===== src/rtl/ahb_slave_arbiter_pkg.sv =====
// Shared AHB definitions: default master count, htrans encodings and arbiter state type.
package AhbGlobalPackage;

    localparam int AHB_NO_OF_MASTERS = 4;

    localparam logic [1:0] HTRANS_IDLE   = 2'b00;
    localparam logic [1:0] HTRANS_BUSY   = 2'b01;
    localparam logic [1:0] HTRANS_NONSEQ = 2'b10;
    localparam logic [1:0] HTRANS_SEQ    = 2'b11;

    typedef enum logic [1:0] {
        ARB_IDLE   = 2'd0,
        ARB_OWNED  = 2'd1,
        ARB_LOCKED = 2'd2
    } arb_state_t;

endpackage


===== src/rtl/ahb_slave_arbiter_rr_picker.sv =====
// Combinational round-robin picker: first set request at or after ptr, wrapping.
module ahb_rr_picker #(
    parameter int N = 4,
    localparam int W = $clog2(N)
) (
    input  logic [N-1:0] req,
    input  logic [W-1:0] ptr,
    output logic [N-1:0] grant,
    output logic [W-1:0] idx
);

    logic         found;
    logic [W-1:0] cand;

    always_comb begin
        grant = '0;
        idx   = '0;
        found = 1'b0;
        cand  = '0;
        for (int k = 0; k < N; k++) begin
            cand = W'((int'(ptr) + k) % N);
            if (!found && req[cand]) begin
                found       = 1'b1;
                idx         = cand;
                grant[cand] = 1'b1;
            end
        end
    end

endmodule


===== src/rtl/ahb_slave_arbiter.sv =====
// Per-slave AHB arbiter: round-robin with lock precedence, burst retention and locked sequences.
// State table: ARB_IDLE | no owner ; ARB_OWNED | owner holds while BUSY/SEQ ; ARB_LOCKED | owner holds while hmastlock
module ahb_slave_arbiter
    import AhbGlobalPackage::*;
#(
    parameter int NO_OF_MASTERS = AHB_NO_OF_MASTERS,
    localparam int MID_W = $clog2(NO_OF_MASTERS)
) (
    input  logic                       hclk,
    input  logic                       hreset,
    input  logic [NO_OF_MASTERS-1:0]   hreq,
    input  logic [2*NO_OF_MASTERS-1:0] htrans_m,
    input  logic [NO_OF_MASTERS-1:0]   hmastlock_m,
    input  logic                       hready,
    output logic [NO_OF_MASTERS-1:0]   hgrant,
    output logic [MID_W-1:0]           hmaster,
    output logic [MID_W-1:0]           hmaster_data,
    output logic                       data_valid,
    output logic                       arb_locked
);

    arb_state_t               state_q, state_d;
    logic [NO_OF_MASTERS-1:0] hgrant_q, hgrant_d;
    logic [MID_W-1:0]         hmaster_q, hmaster_d;
    logic [MID_W-1:0]         rr_ptr_q, rr_ptr_d;
    logic [MID_W-1:0]         hmaster_data_q, hmaster_data_d;
    logic                     data_valid_q, data_valid_d;

    logic [1:0]               owner_trans;
    logic                     owner_lock;
    logic                     rearb;
    logic [NO_OF_MASTERS-1:0] lock_req, lock_onehot, all_onehot, win_onehot;
    logic [MID_W-1:0]         lock_idx, all_idx, win_idx;

    assign owner_trans = htrans_m[{hmaster_q, 1'b0} +: 2];
    assign owner_lock  = hmastlock_m[hmaster_q];
    assign lock_req    = hreq & hmastlock_m;

    ahb_rr_picker #(.N(NO_OF_MASTERS)) u_pick_lock (
        .req   (lock_req),
        .ptr   (rr_ptr_q),
        .grant (lock_onehot),
        .idx   (lock_idx)
    );

    ahb_rr_picker #(.N(NO_OF_MASTERS)) u_pick_all (
        .req   (hreq),
        .ptr   (rr_ptr_q),
        .grant (all_onehot),
        .idx   (all_idx)
    );

    // Locked requesters pre-empt the plain round-robin.
    assign win_onehot = (|lock_req) ? lock_onehot : all_onehot;
    assign win_idx    = (|lock_req) ? lock_idx    : all_idx;

    always_comb begin
        state_d        = state_q;
        hgrant_d       = hgrant_q;
        hmaster_d      = hmaster_q;
        rr_ptr_d       = rr_ptr_q;
        hmaster_data_d = hmaster_data_q;
        data_valid_d   = data_valid_q;
        rearb          = 1'b0;
        if (hready) begin
            hmaster_data_d = hmaster_q;
            data_valid_d   = (|hgrant_q) &&
                             ((owner_trans == HTRANS_NONSEQ) || (owner_trans == HTRANS_SEQ));
            case (state_q)
                ARB_OWNED:  rearb = (owner_trans == HTRANS_NONSEQ) || (owner_trans == HTRANS_IDLE);
                ARB_LOCKED: rearb = !owner_lock;
                default:    rearb = 1'b1;
            endcase
            if (rearb) begin
                if (|hreq) begin
                    hgrant_d  = win_onehot;
                    hmaster_d = win_idx;
                    rr_ptr_d  = (win_idx == MID_W'(NO_OF_MASTERS - 1)) ? '0 : win_idx + 1'b1;
                    state_d   = hmastlock_m[win_idx] ? ARB_LOCKED : ARB_OWNED;
                end else begin
                    hgrant_d = '0;
                    state_d  = ARB_IDLE;
                end
            end
        end
    end

    always_ff @(posedge hclk or posedge hreset) begin
        if (hreset) begin
            state_q        <= ARB_IDLE;
            hgrant_q       <= '0;
            hmaster_q      <= '0;
            rr_ptr_q       <= '0;
            hmaster_data_q <= '0;
            data_valid_q   <= 1'b0;
        end else begin
            state_q        <= state_d;
            hgrant_q       <= hgrant_d;
            hmaster_q      <= hmaster_d;
            rr_ptr_q       <= rr_ptr_d;
            hmaster_data_q <= hmaster_data_d;
            data_valid_q   <= data_valid_d;
        end
    end

    assign hgrant       = hgrant_q;
    assign hmaster      = hmaster_q;
    assign hmaster_data = hmaster_data_q;
    assign data_valid   = data_valid_q;
    assign arb_locked   = (state_q == ARB_LOCKED);

endmodule


===== config.mk =====
export PLATFORM = ihp-sg13g2
export DESIGN_NAME = ahb_slave_arbiter
export DESIGN_NICKNAME = d
export VERILOG_FILES = /design/src/rtl/ahb_slave_arbiter_pkg.sv /design/src/rtl/ahb_slave_arbiter_rr_picker.sv /design/src/rtl/ahb_slave_arbiter.sv
export SDC_FILE = /design/constraint.sdc
export NUM_CORES = 1
export LEC_CHECK = 0
export ABC_AREA = 0
export BUFFER_PORTS_ARGS = -buffer_cell sg13g2_buf_2
export CORE_UTILIZATION = 45
export DETAILED_ROUTE_END_ITERATION = 12
export PLACE_DENSITY = 0.67
export SYNTH_ARGS = -nofsm -noshare
export SYNTH_HDL_FRONTEND = slang
export SYNTH_SLANG_ARGS = --single-unit

===== constraint.sdc =====
create_clock -name hclk -period 1.8 [get_ports hclk]
set_clock_uncertainty 0.05 [all_clocks]
set_input_delay 0.36 -clock hclk [delete_from_list [all_inputs] [get_ports hclk]]
set_output_delay 0.36 -clock hclk [all_outputs]
set_load 0.01 [all_outputs]

==> metrics.md, run 1 <==
| Metric | Value |
|---|---|
| Critical path class | flop to flop |
| Tap Count | 0 |
| Vias in the first global route | 1298 |
| Mapped Cells | ~160 |
| Skew-Pair Late Insertion Delay | 0.17 ns |
| Min Hold Slack | around 0.26 ns |
| Final period utilization | 90.6% |
| Slew Viols, Final | 0 |
| DP Area | 2490 sq um |
| Commonest non-fill, non-tap cell in the layout | buf_2 |
| Count of cell types in the netlist | 32 |
| Mean post-synth cell area | between 10 and 15 sq um |
| Synth-to-layout area growth | 7.88% |
| TritonRoute pass-1 iters | 4 |
| # hold bufs at CTS | 0 |
| Die Height | 107 um |
| Fraction of layout cells with a size suffix above 1 | a little under a fifth |
| Min Tclk post-route | approximately 1.6 ns |
| CTS Buf Count | 3 |
| Syn Std Cell Area | 2350 sq um |
| Status | complete, no violations |
| Syn Nets | 181 |
| Total power draw | ~1.6 mW |
| 1st-iter DRT viols | ~110 |
| FMAX | ~0.61 GHz |
| Max-Cap Viols | 0 |
| Most frequent cells in the layout | buf_2, a21oi_1, o21ai_1, dfrbpq_1, buf_1 |
| Routed Antenna Nets | 0 |
| Clock root buffer | buf_4 |
| Sink Count | 13 |
| Max-Slew Margin vs Limit | ~89% |
| Worst-path clk slew | 0.05 ns |
| Pins over their fanout limit | 0 |
| Core area | between 4000 and 5000 sq um |
| Post-DP HPWL | around 4.2 mm |
| HP Class | flop to flop |
| Io pins | 29 |
| CP Data Arrival Time | between 1.5 and 2 ns |
| Fill cells | 300 |
| Die ar. | 11500 sq um |
| Largest net degree at the start of global routing | 9 |
| Cells on worst reg2reg path | 9 |
| Sequential element share of the synthesized area | around 27% |
| Number of setup buffers added after CTS | 0 |
| Residual DRC count | 0 |
| WHS Path Cells | 2 |
| Syn. warnings | 1 |
| Number of diodes | 0 |
| Worst-Margin Slew | roughly 0.27 ns |
| Worst vdd ir | ~0.005 V |
| Setup TNS | 0 ns |
| Initial core utilization | 48.0% |
| Gr usage total | 6.29% |
| Initial antenna violation count | 0 |
| RSZ-0062 raised after global routing | false |
| GPL Wtd Cong | 0.498 |
| Fin area | 2530 sq um |
| Final net count | 217 |
| Via count | ~1300 |
| Crit path launch type | flop |
| Clock Tree Buf Depth | 2 |
| Row count | 18 |
| First-pass GRT wire length | 8.11 mm |
| Post_cts resized | 0 |
| Routed vias/inst | approximately 6.8 |
| WL/cell | approximately 26 um |
| Pwr per Cell Area | about 630 nW/um^2 |
| Final setup viols | 0 |
| Critical path required time | 1.79 ns |
| Synthesized flop and latch total | 13 |
| H-Tree Depth | 1 |
| CP Max Fanout | 8 |
| Routed WL | between 5 and 6 mm |
| P_leak | about 160 nW |
| Critical Path End Type | flop |
| Die width | approximately 110 um |
| Port bufs | 28 |
| Dpl cells | ~190 |
| CTS tree | done |
| Final Non-Filler Cells | roughly 200 |
| Final hold vios | 0 |
| Total gr overflow | 0 |
-- worst max-delay path, stage by stage, from the launching register on --
cell,delay (ns)
dfrbpq_1,0.29
buf_1,0.19
buf_1,0.14
nand2b_1,0.10
nor4_1,0.13
nor3_1,0.09
a22oi_1,0.16
nand3_1,0.15
mux2_1,0.14
a22oi_1,0.07
-- metrics by stage --
stage	util, %	setup WS (ns)
after floorplan	-	0.420
after global placement	50.7	0.181
after detailed placement	50.7	0.132
after CTS	51.7	0.213
after global routing	51.7	0.0703
final	51.7	0.169
-- final timing paths --
path | startpoint | to | slack, ns
min in group asynchronous | hreset | rr_ptr_q[0]$_DFFE_PP0P_ | 0.45
worst max register to register | rr_ptr_q[0]$_DFFE_PP0P_ | hgrant[0]$_DFFE_PP0P_ | 0.17
worst max-delay path | rr_ptr_q[0]$_DFFE_PP0P_ | hgrant[0]$_DFFE_PP0P_ | 0.17
worst min-delay path | hgrant[3]$_DFFE_PP0P_ | hgrant[3]$_DFFE_PP0P_ | 0.26
max in group asynchronous | hreset | data_valid$_DFFE_PP0P_ | 0.96
worst min register to register | hgrant[3]$_DFFE_PP0P_ | hgrant[3]$_DFFE_PP0P_ | 0.26
-- power breakdown --
group	internal [mW]	switching [mW]
clock network	0.0630	0.0559
registers	0.586	0.104
logic	0.412	0.387
total	1.06	0.547
-- layout make-up --
class | instances | area (sq um) | share of cell area (%)
Clock buffer | 3 | 43.5 | 1.72
Clock inverter | 1 | 5.44 | 0.215
Inverter | 12 | 79.8 | 3.15
Sequential cell | 13 | 637 | 25.1
Multi-Input combinational cell | 126 | 1410 | 55.7
Timing Repair Buffer | 42 | 357 | 14.1
-- cells by family after synthesis --
kind of cell / share of synthesized area (%)
DFF: 27.1
AOI/OAI and AO/OA: 18.1
and+or+nand+nor: 27.7
muxes: 14.3
buffers and inverters: 12.8
-- sequential cells by signal, indices dropped and copies added, names as in the netlist --
signal	count
hmaster	2
hmaster_data	2
rr_ptr_q	2
state_q	2
hgrant	4
data_valid	1
-- synth_stat cells --
master     n  area share [%]
and4_2     1            0.70
mux4_1     5             8.1
or2_2      1            0.46
inv_8      1            0.77
o21ai_1   13             5.0
nor2_1     8             2.5
inv_2      1            0.31
and4_1     1            0.62
buf_16     1             1.9
and3_1     1            0.54
inv_1     10             2.3
nand4_1    1            0.46
a221oi_1   5             3.1
mux2_1     8             6.2
nor2b_1    5             1.9
buf_1      2            0.62
nand2b_1   5             1.9
nor3_1     8             3.1
a22oi_1    5             2.3
and2_1     5             1.9
buf_4      3             1.9
or2_1      4             1.5
nor4_1     3             1.4
nand3b_1   3             1.6
a21o_1     2             1.1
nand2_2    1            0.46
nand2_1   12             3.7
or4_1      1            0.62
a21oi_1   17             6.6
nand3_1   11             4.2
buf_8      5             5.0
dfrbpq_1  13              27
-- per-layer routing --
layer	vias up	GRT usage [%]	wire [um]
Metal5	-	0	0
Metal4	0	0.426	263
Metal1	674	-	-
Metal3	56	8.66	2210
Metal2	619	17.2	2600
Power figures use the tool's default switching activity.
==> inputs of run 2 (changes only) <==
--- a/config.mk
+++ b/config.mk
@@ -6,10 +6,13 @@
 export NUM_CORES = 1
 export LEC_CHECK = 0
 export ABC_AREA = 0
-export BUFFER_PORTS_ARGS = -buffer_cell sg13g2_buf_2
+export BUFFER_PORTS_ARGS = -buffer_cell sg13g2_buf_4
+export CELL_PAD_IN_SITES_DETAIL_PLACEMENT = 1
+export CELL_PAD_IN_SITES_GLOBAL_PLACEMENT = 1
 export CORE_UTILIZATION = 45
+export CTS_BUF_LIST = sg13g2_buf_4
 export DETAILED_ROUTE_END_ITERATION = 12
-export PLACE_DENSITY = 0.67
+export PLACE_DENSITY_LB_ADDON = 0.1
 export SYNTH_ARGS = -nofsm -noshare
 export SYNTH_HDL_FRONTEND = slang
 export SYNTH_SLANG_ARGS = --single-unit
==> run 2 against run 1 <==
Against the previous run:
- sequential cell count unchanged
- global-route usage increased by 0.94 points
- total power increased by 5.6%
- via count increased by 0.82%
- critical path depth decreased by 1
- highest routed layer unchanged
- fmax increased by 3.6%
- sequential power decreased by 0.9%
- worst hold slack got worse by 0.0048 ns
- design area increased by 7.0%
- non-clock buffer count increased by 3
==> metrics.md, run 2 (synthesized netlist as in run 1, its figures left out) <==
| Metric | Value |
|---|---|
| Status | complete, no violations |
| Setup TNS | 0 ns (unchanged) |
| Min Tclk post-route | 1.57 ns (-0.0565 ns) |
| Metal3 routed wirelength | 2.56 mm (+16%) |
| Skew-Pair Late Insertion Delay | 0.18 ns (about the same) |
| Worst vdd ir | 0.00201 V (-59%) |
| Fraction of layout cells with a size suffix above 1 | 19.5% (+0.72 points) |
| Initial core utilization | 48.0% (unchanged) |
| Slew Viols, Final | 0 (unchanged) |
| Routed Antenna Nets | 0 (unchanged) |
| WL/cell | 28.4 um (+10%) |
| Hold Path Origin | state_q[1]$_DFFE_PP0P_ |
| Dpl cells | 196 (+1.6%) |
| Port bufs | 28 (unchanged) |
| Reg-to-reg slack, setup | 0.23 ns (+0.06 ns) |
| Final setup viols | 0 (unchanged) |
| R2r startpoint | rr_ptr_q[0]$_DFFE_PP0P_ |
| Tap Count | 0 (unchanged) |
| DR WL Metal4 | 156 um (-41%) |
| Max-Slew Margin vs Limit | 89.3% (about the same) |
| Final hold vios | 0 (unchanged) |
| Max-Cap Viols | 0 (unchanged) |
| Die width | 107 um (unchanged) |
| Number of setup buffers added after CTS | 0 (unchanged) |
| FMAX | 0.635 GHz (+3.6%) |
| 1st-iter DRT viols | 63 (-45%) |
| Clock root buffer | buf_4 |
| CP Max Fanout | 8 (unchanged) |
| Residual DRC count | 0 (unchanged) |
| Row count | 18 (unchanged) |
| Initial antenna violation count | 0 (unchanged) |
| CTS tree | done |
| Critical path required time | 1.80 ns (about the same) |
| Hold Path End | state_q[1]$_DFFE_PP0P_ |
| Io pins | 29 (unchanged) |
| HP Class | flop to flop |
| CTS Buf Count | 3 (unchanged) |
| Crit path launch type | flop |
| Synth-to-layout area growth | 15.4% |
| Core area | 4900 sq um (unchanged) |
| GPL Wtd Cong | 0.509 (+2.1%) |
| Die Height | 107 um (unchanged) |
| Most frequent cells in the layout | buf_4, a21oi_1, buf_1 |
| Number of diodes | 0 (unchanged) |
| H-Tree Depth | 1 (unchanged) |
| Clock Tree Buf Depth | 2 (unchanged) |
| Final period utilization | 87.5% (-3.1 points) |
| P_leak | 133 nW (-16%) |
| Post-DP HPWL | 4.66 mm (+10%) |
| # hold bufs at CTS | 0 (unchanged) |
| Pins over their fanout limit | 0 (unchanged) |
| WHS Path Cells | 2 (unchanged) |
| Sink Count | 13 (unchanged) |
| Gr usage total | 7.24% (+0.94 points) |
| Total gr overflow | 0 (unchanged) |
| Flip-flop count of the largest register, all copies and words added | 4 (unchanged) |
| Worst r2r dst | hgrant[0]$_DFFE_PP0P_ |
| TritonRoute pass-1 iters | 4 (unchanged) |
| Final Non-Filler Cells | 200 (+1.5%) |
| RSZ-0062 raised after global routing | false |
| Pwr per Cell Area | 626 nW/um^2 (-1.3%) |
| Critical path class | flop to flop |
| Post_cts resized | 0 (unchanged) |
| Largest net degree at the start of global routing | 9 (unchanged) |
| Vias in the first global route | 1439 (+11%) |
| Routed WL | 5.67 mm (+12%) |
| Die ar. | 11500 sq um (unchanged) |
| CP Data Arrival Time | 1.57 ns (-0.05 ns) |
| Via count | 1360 (+0.82%) |
| Critical Path End Type | flop |
| Commonest non-fill, non-tap cell in the layout | buf_4 |
| Final net count | 220 (+1.4%) |
| Routed vias/inst | 6.80 (-0.70%) |
| Worst-path clk slew | 0.05 ns (about the same) |
| First-pass GRT wire length | 9.30 mm (+15%) |
| Metal2 WL | 2.96 mm (+14%) |
| Cells on worst reg2reg path | 8 (-1) |
| Worst-Margin Slew | 0.267 ns (+0.000953 ns) |
| Highest routed layer | Metal4 |
-- run 2: worst max-delay path, cell delays in order, from the launching register on --
cell	delay [ns]
dfrbpq_1	0.30
buf_2	0.19
nand2_1	0.12
nor4_1	0.15
nor3_1	0.10
a22oi_1	0.16
nand3_1	0.15
mux2_1	0.14
a22oi_1	0.08
-- run 2: worst max-delay path by stage --
| stage | start | endpoint | cells past startpoint |
|---|---|---|---|
| detailed placement | hreq[2] | hgrant[0]$_DFFE_PP0P_ | 9 |
| floorplan | hreq[0] | hgrant[2]$_DFFE_PP0P_ | 8 |
| CTS | rr_ptr_q[0]$_DFFE_PP0P_ | hgrant[2]$_DFFE_PP0P_ | 9 |
| global route | rr_ptr_q[0]$_DFFE_PP0P_ | hgrant[0]$_DFFE_PP0P_ | 8 |
| finish | rr_ptr_q[0]$_DFFE_PP0P_ | hgrant[0]$_DFFE_PP0P_ | 8 |
| global placement | hreq[2] | hgrant[0]$_DFFE_PP0P_ | 9 |
-- run 2: where the power goes --
part	switching [mW]	internal (mW)	total, mW
sequential	0.0986	0.585	0.684
combinational	0.413	0.474	0.888
clock	0.0622	0.0632	0.125
total	0.574	1.12	1.70
-- run 2: area by class of cell --
cell class / count / area (sq um)
clock buffers: 3 / 43.5
clock inverters: 1 / 5.44
fillers: 347 / 2190
inverters: 12 / 79.8
multi-input cells: 126 / 1410
flip-flops and latches: 13 / 637
repair buffers: 45 / 535
-- run 2: per-layer routing --
layer / global-route usage, % / vias up
Metal1: - / 679
Metal2: 19.0 / 643
Metal3: 10.6 / 38
Metal4: 0.426 / 0
Metal5: 0 / -
-- run 2: metrics by stage --
stage | hold slack [ns] | cell area [sq um] | setup slack (ns) | power, mW | util [%]
after floorplan | 0.223 | 2350 | 0.420 | 1.34 | -
after global placement | 0.239 | 2660 | 0.203 | 1.54 | 54.4
after detailed placement | 0.244 | 2660 | 0.142 | 1.57 | 54.4
after CTS | 0.258 | 2710 | 0.227 | 1.70 | 55.4
after global routing | 0.292 | 2710 | 0.0943 | 1.81 | 55.4
final | 0.256 | 2710 | 0.226 | 1.70 | 55.4
==> inputs of run 3 (changes only) <==
--- a/config.mk
+++ b/config.mk
@@ -9,10 +9,11 @@
 export BUFFER_PORTS_ARGS = -buffer_cell sg13g2_buf_4
 export CELL_PAD_IN_SITES_DETAIL_PLACEMENT = 1
 export CELL_PAD_IN_SITES_GLOBAL_PLACEMENT = 1
+export CORE_MARGIN = 24
 export CORE_UTILIZATION = 45
 export CTS_BUF_LIST = sg13g2_buf_4
 export DETAILED_ROUTE_END_ITERATION = 12
-export PLACE_DENSITY_LB_ADDON = 0.1
+export PLACE_DENSITY = 0.81
 export SYNTH_ARGS = -nofsm -noshare
 export SYNTH_HDL_FRONTEND = slang
 export SYNTH_SLANG_ARGS = --single-unit
==> run 3 against run 2 <==
Against the previous run:
- clock power down 5%
- worst hold slack gained 0.0098 ns
- clock-buffer cell count unchanged
- die area grew 26%
- final cell count shrank 0.50%
- critical endpoint is now state_q[0]$_DFFE_PP0P_
==> metrics.md, run 3 (synthesized netlist as in run 1, its figures left out) <==
| Metric | Value |
|---|---|
| WL/cell | 28.6 um (+0.87%) |
| Residual DRC count | 0 (unchanged) |
| Final setup viols | 0 (unchanged) |
| Final net count | 219 (-0.45%) |
| Most frequent cells in the layout | buf_4, a21oi_1, buf_1 |
| Worst vdd ir | 0.00357 V (+77%) |
| Critical Path End Type | flop |
| Crit path launch type | flop |
| RSZ-0062 raised after global routing | false |
| Min Hold Slack | 0.266 ns (+0.00977 ns) |
| CTS Buf Count | 3 (unchanged) |
| Final Non-Filler Cells | 199 (-0.50%) |
| Routed Antenna Nets | 0 (unchanged) |
| Final setup margin | 0.221 ns (-0.00455 ns) |
| Total gr overflow | 0 (unchanged) |
| FMAX | 0.633 GHz (-0.29%) |
| Min Tclk post-route | 1.58 ns (+0.00455 ns) |
| Pins over their fanout limit | 0 (unchanged) |
| Worst-Margin Slew | 0.250 ns (-0.0173 ns) |
| Number of setup buffers added after CTS | 0 (unchanged) |
| Tap Count | 0 (unchanged) |
| Largest net degree at the start of global routing | 9 (unchanged) |
| Final period utilization | 87.7% (+0.25 points) |
| Port bufs | 28 (unchanged) |
| Clock root buffer | buf_4 |
| Row count | 18 (unchanged) |
| GPL Wtd Cong | 0.565 (+11%) |
| Vias in the first global route | 1416 (-1.6%) |
| Io pins | 29 (unchanged) |
| Post_cts resized | 0 (unchanged) |
| # hold bufs at CTS | 0 (unchanged) |
| TritonRoute pass-1 iters | 4 (unchanged) |
| Slew Viols, Final | 0 (unchanged) |
| Final hold vios | 0 (unchanged) |
| Fin area | 2700 sq um (-0.40%) |
| Fraction of layout cells with a size suffix above 1 | 18.6% (-0.91 points) |
| Die ar. | 14500 sq um (+26%) |
| Critical path required time | 1.79 ns (about the same) |
| Dpl cells | 195 (-0.51%) |
| Via count | 1325 (-2.6%) |
| Commonest non-fill, non-tap cell in the layout | buf_4 |
| Max-Cap Viols | 0 (unchanged) |
| Max-Slew Margin vs Limit | 90.0% (+0.69 points) |
| Synth-to-layout area growth | 15.0% |
| First-pass GRT wire length | 9.37 mm (+0.70%) |
| DP Area | 2650 sq um (-0.41%) |
| Core area | 4900 sq um (unchanged) |
| HP Class | flop to flop |
| Total power draw | 1.68 mW (-1.0%) |
| Dpl ws | 0.217 ns (+0.0753 ns) |
| Core Util, Final | 55.1% (-0.22 points) |
| Die width | 120 um (+12%) |
| Initial core utilization | 48.0% (unchanged) |
| CTS tree | done |
| Clock Tree Buf Depth | 2 (unchanged) |
| 1st-iter DRT viols | 66 (+4.8%) |
| Die Height | 120 um (+12%) |
| Post-DP HPWL | 4.80 mm (+3.1%) |
| CP Data Arrival Time | 1.57 ns (about the same) |
| Routed vias/inst | 6.66 (-2.1%) |
| Gr usage total | 5.67% (-1.6 points) |
| CP Max Fanout | 8 (unchanged) |
| Routed WL | 5.69 mm (+0.37%) |
| Number of diodes | 0 (unchanged) |
| Setup TNS | 0 ns (unchanged) |
| Flip-flop count of the largest register, all copies and words added | 4 (unchanged) |
| Sink Count | 13 (unchanged) |
| Initial antenna violation count | 0 (unchanged) |
| Status | complete, no violations |
| Critical path class | flop to flop |
| Worst-path clk slew | 0.05 ns (about the same) |
| H-Tree Depth | 1 (unchanged) |
| P_leak | 131 nW (-1.7%) |
| Skew-Pair Late Insertion Delay | 0.17 ns (about the same) |
| Pwr per Cell Area | 622 nW/um^2 (-0.60%) |
## run 3: changes by cell type in the layout (fill, tap and decap cells not counted), sizes merged
cell / change
buf: -1
## run 3: final timing paths
path / end / cells past startpoint / startpoint / slack, ns
min: hgrant[3]$_DFFE_PP0P_ / 2 / hgrant[3]$_DFFE_PP0P_ / 0.27
min in group asynchronous: hmaster_data[1]$_DFFE_PP0P_ / 2 / hreset / 0.51
min reg2reg: hgrant[3]$_DFFE_PP0P_ / 2 / hgrant[3]$_DFFE_PP0P_ / 0.27
max reg2reg: state_q[0]$_DFFE_PP0P_ / 8 / rr_ptr_q[0]$_DFFE_PP0P_ / 0.22
max in group asynchronous: hgrant[3]$_DFFE_PP0P_ / 3 / hreset / 0.96
max: state_q[0]$_DFFE_PP0P_ / 8 / rr_ptr_q[0]$_DFFE_PP0P_ / 0.22
## run 3: worst max-delay path, stage by stage, from the launching register on
cell	delay [ns]
dfrbpq_1	0.31
buf_1	0.20
nor2b_1	0.14
a221oi_1	0.10
nand3b_1	0.14
nand3_1	0.06
nor2b_1	0.16
mux2_1	0.20
o21ai_1	0.09
## run 3: layout make-up
class	instances	area, sq um
clock buffers	3	43.5
clock inverters	1	5.44
fillers	357	2200
inverters	12	79.8
multi-input cells	126	1410
flip-flops and latches	13	637
repair buffers	44	524
## run 3: power by group
group | total [mW] | switching (mW) | internal [mW]
registers | 0.688 | 0.102 | 0.586
logic | 0.874 | 0.407 | 0.466
clock network | 0.119 | 0.0559 | 0.0630
## run 3: routing by layer
metal	wire length (um)	vias up	track usage (%)
Metal3	2670	12	8.95
Metal1	-	677	-
Metal2	2970	636	14.4
Metal5	0	-	0
Metal4	52	0	0
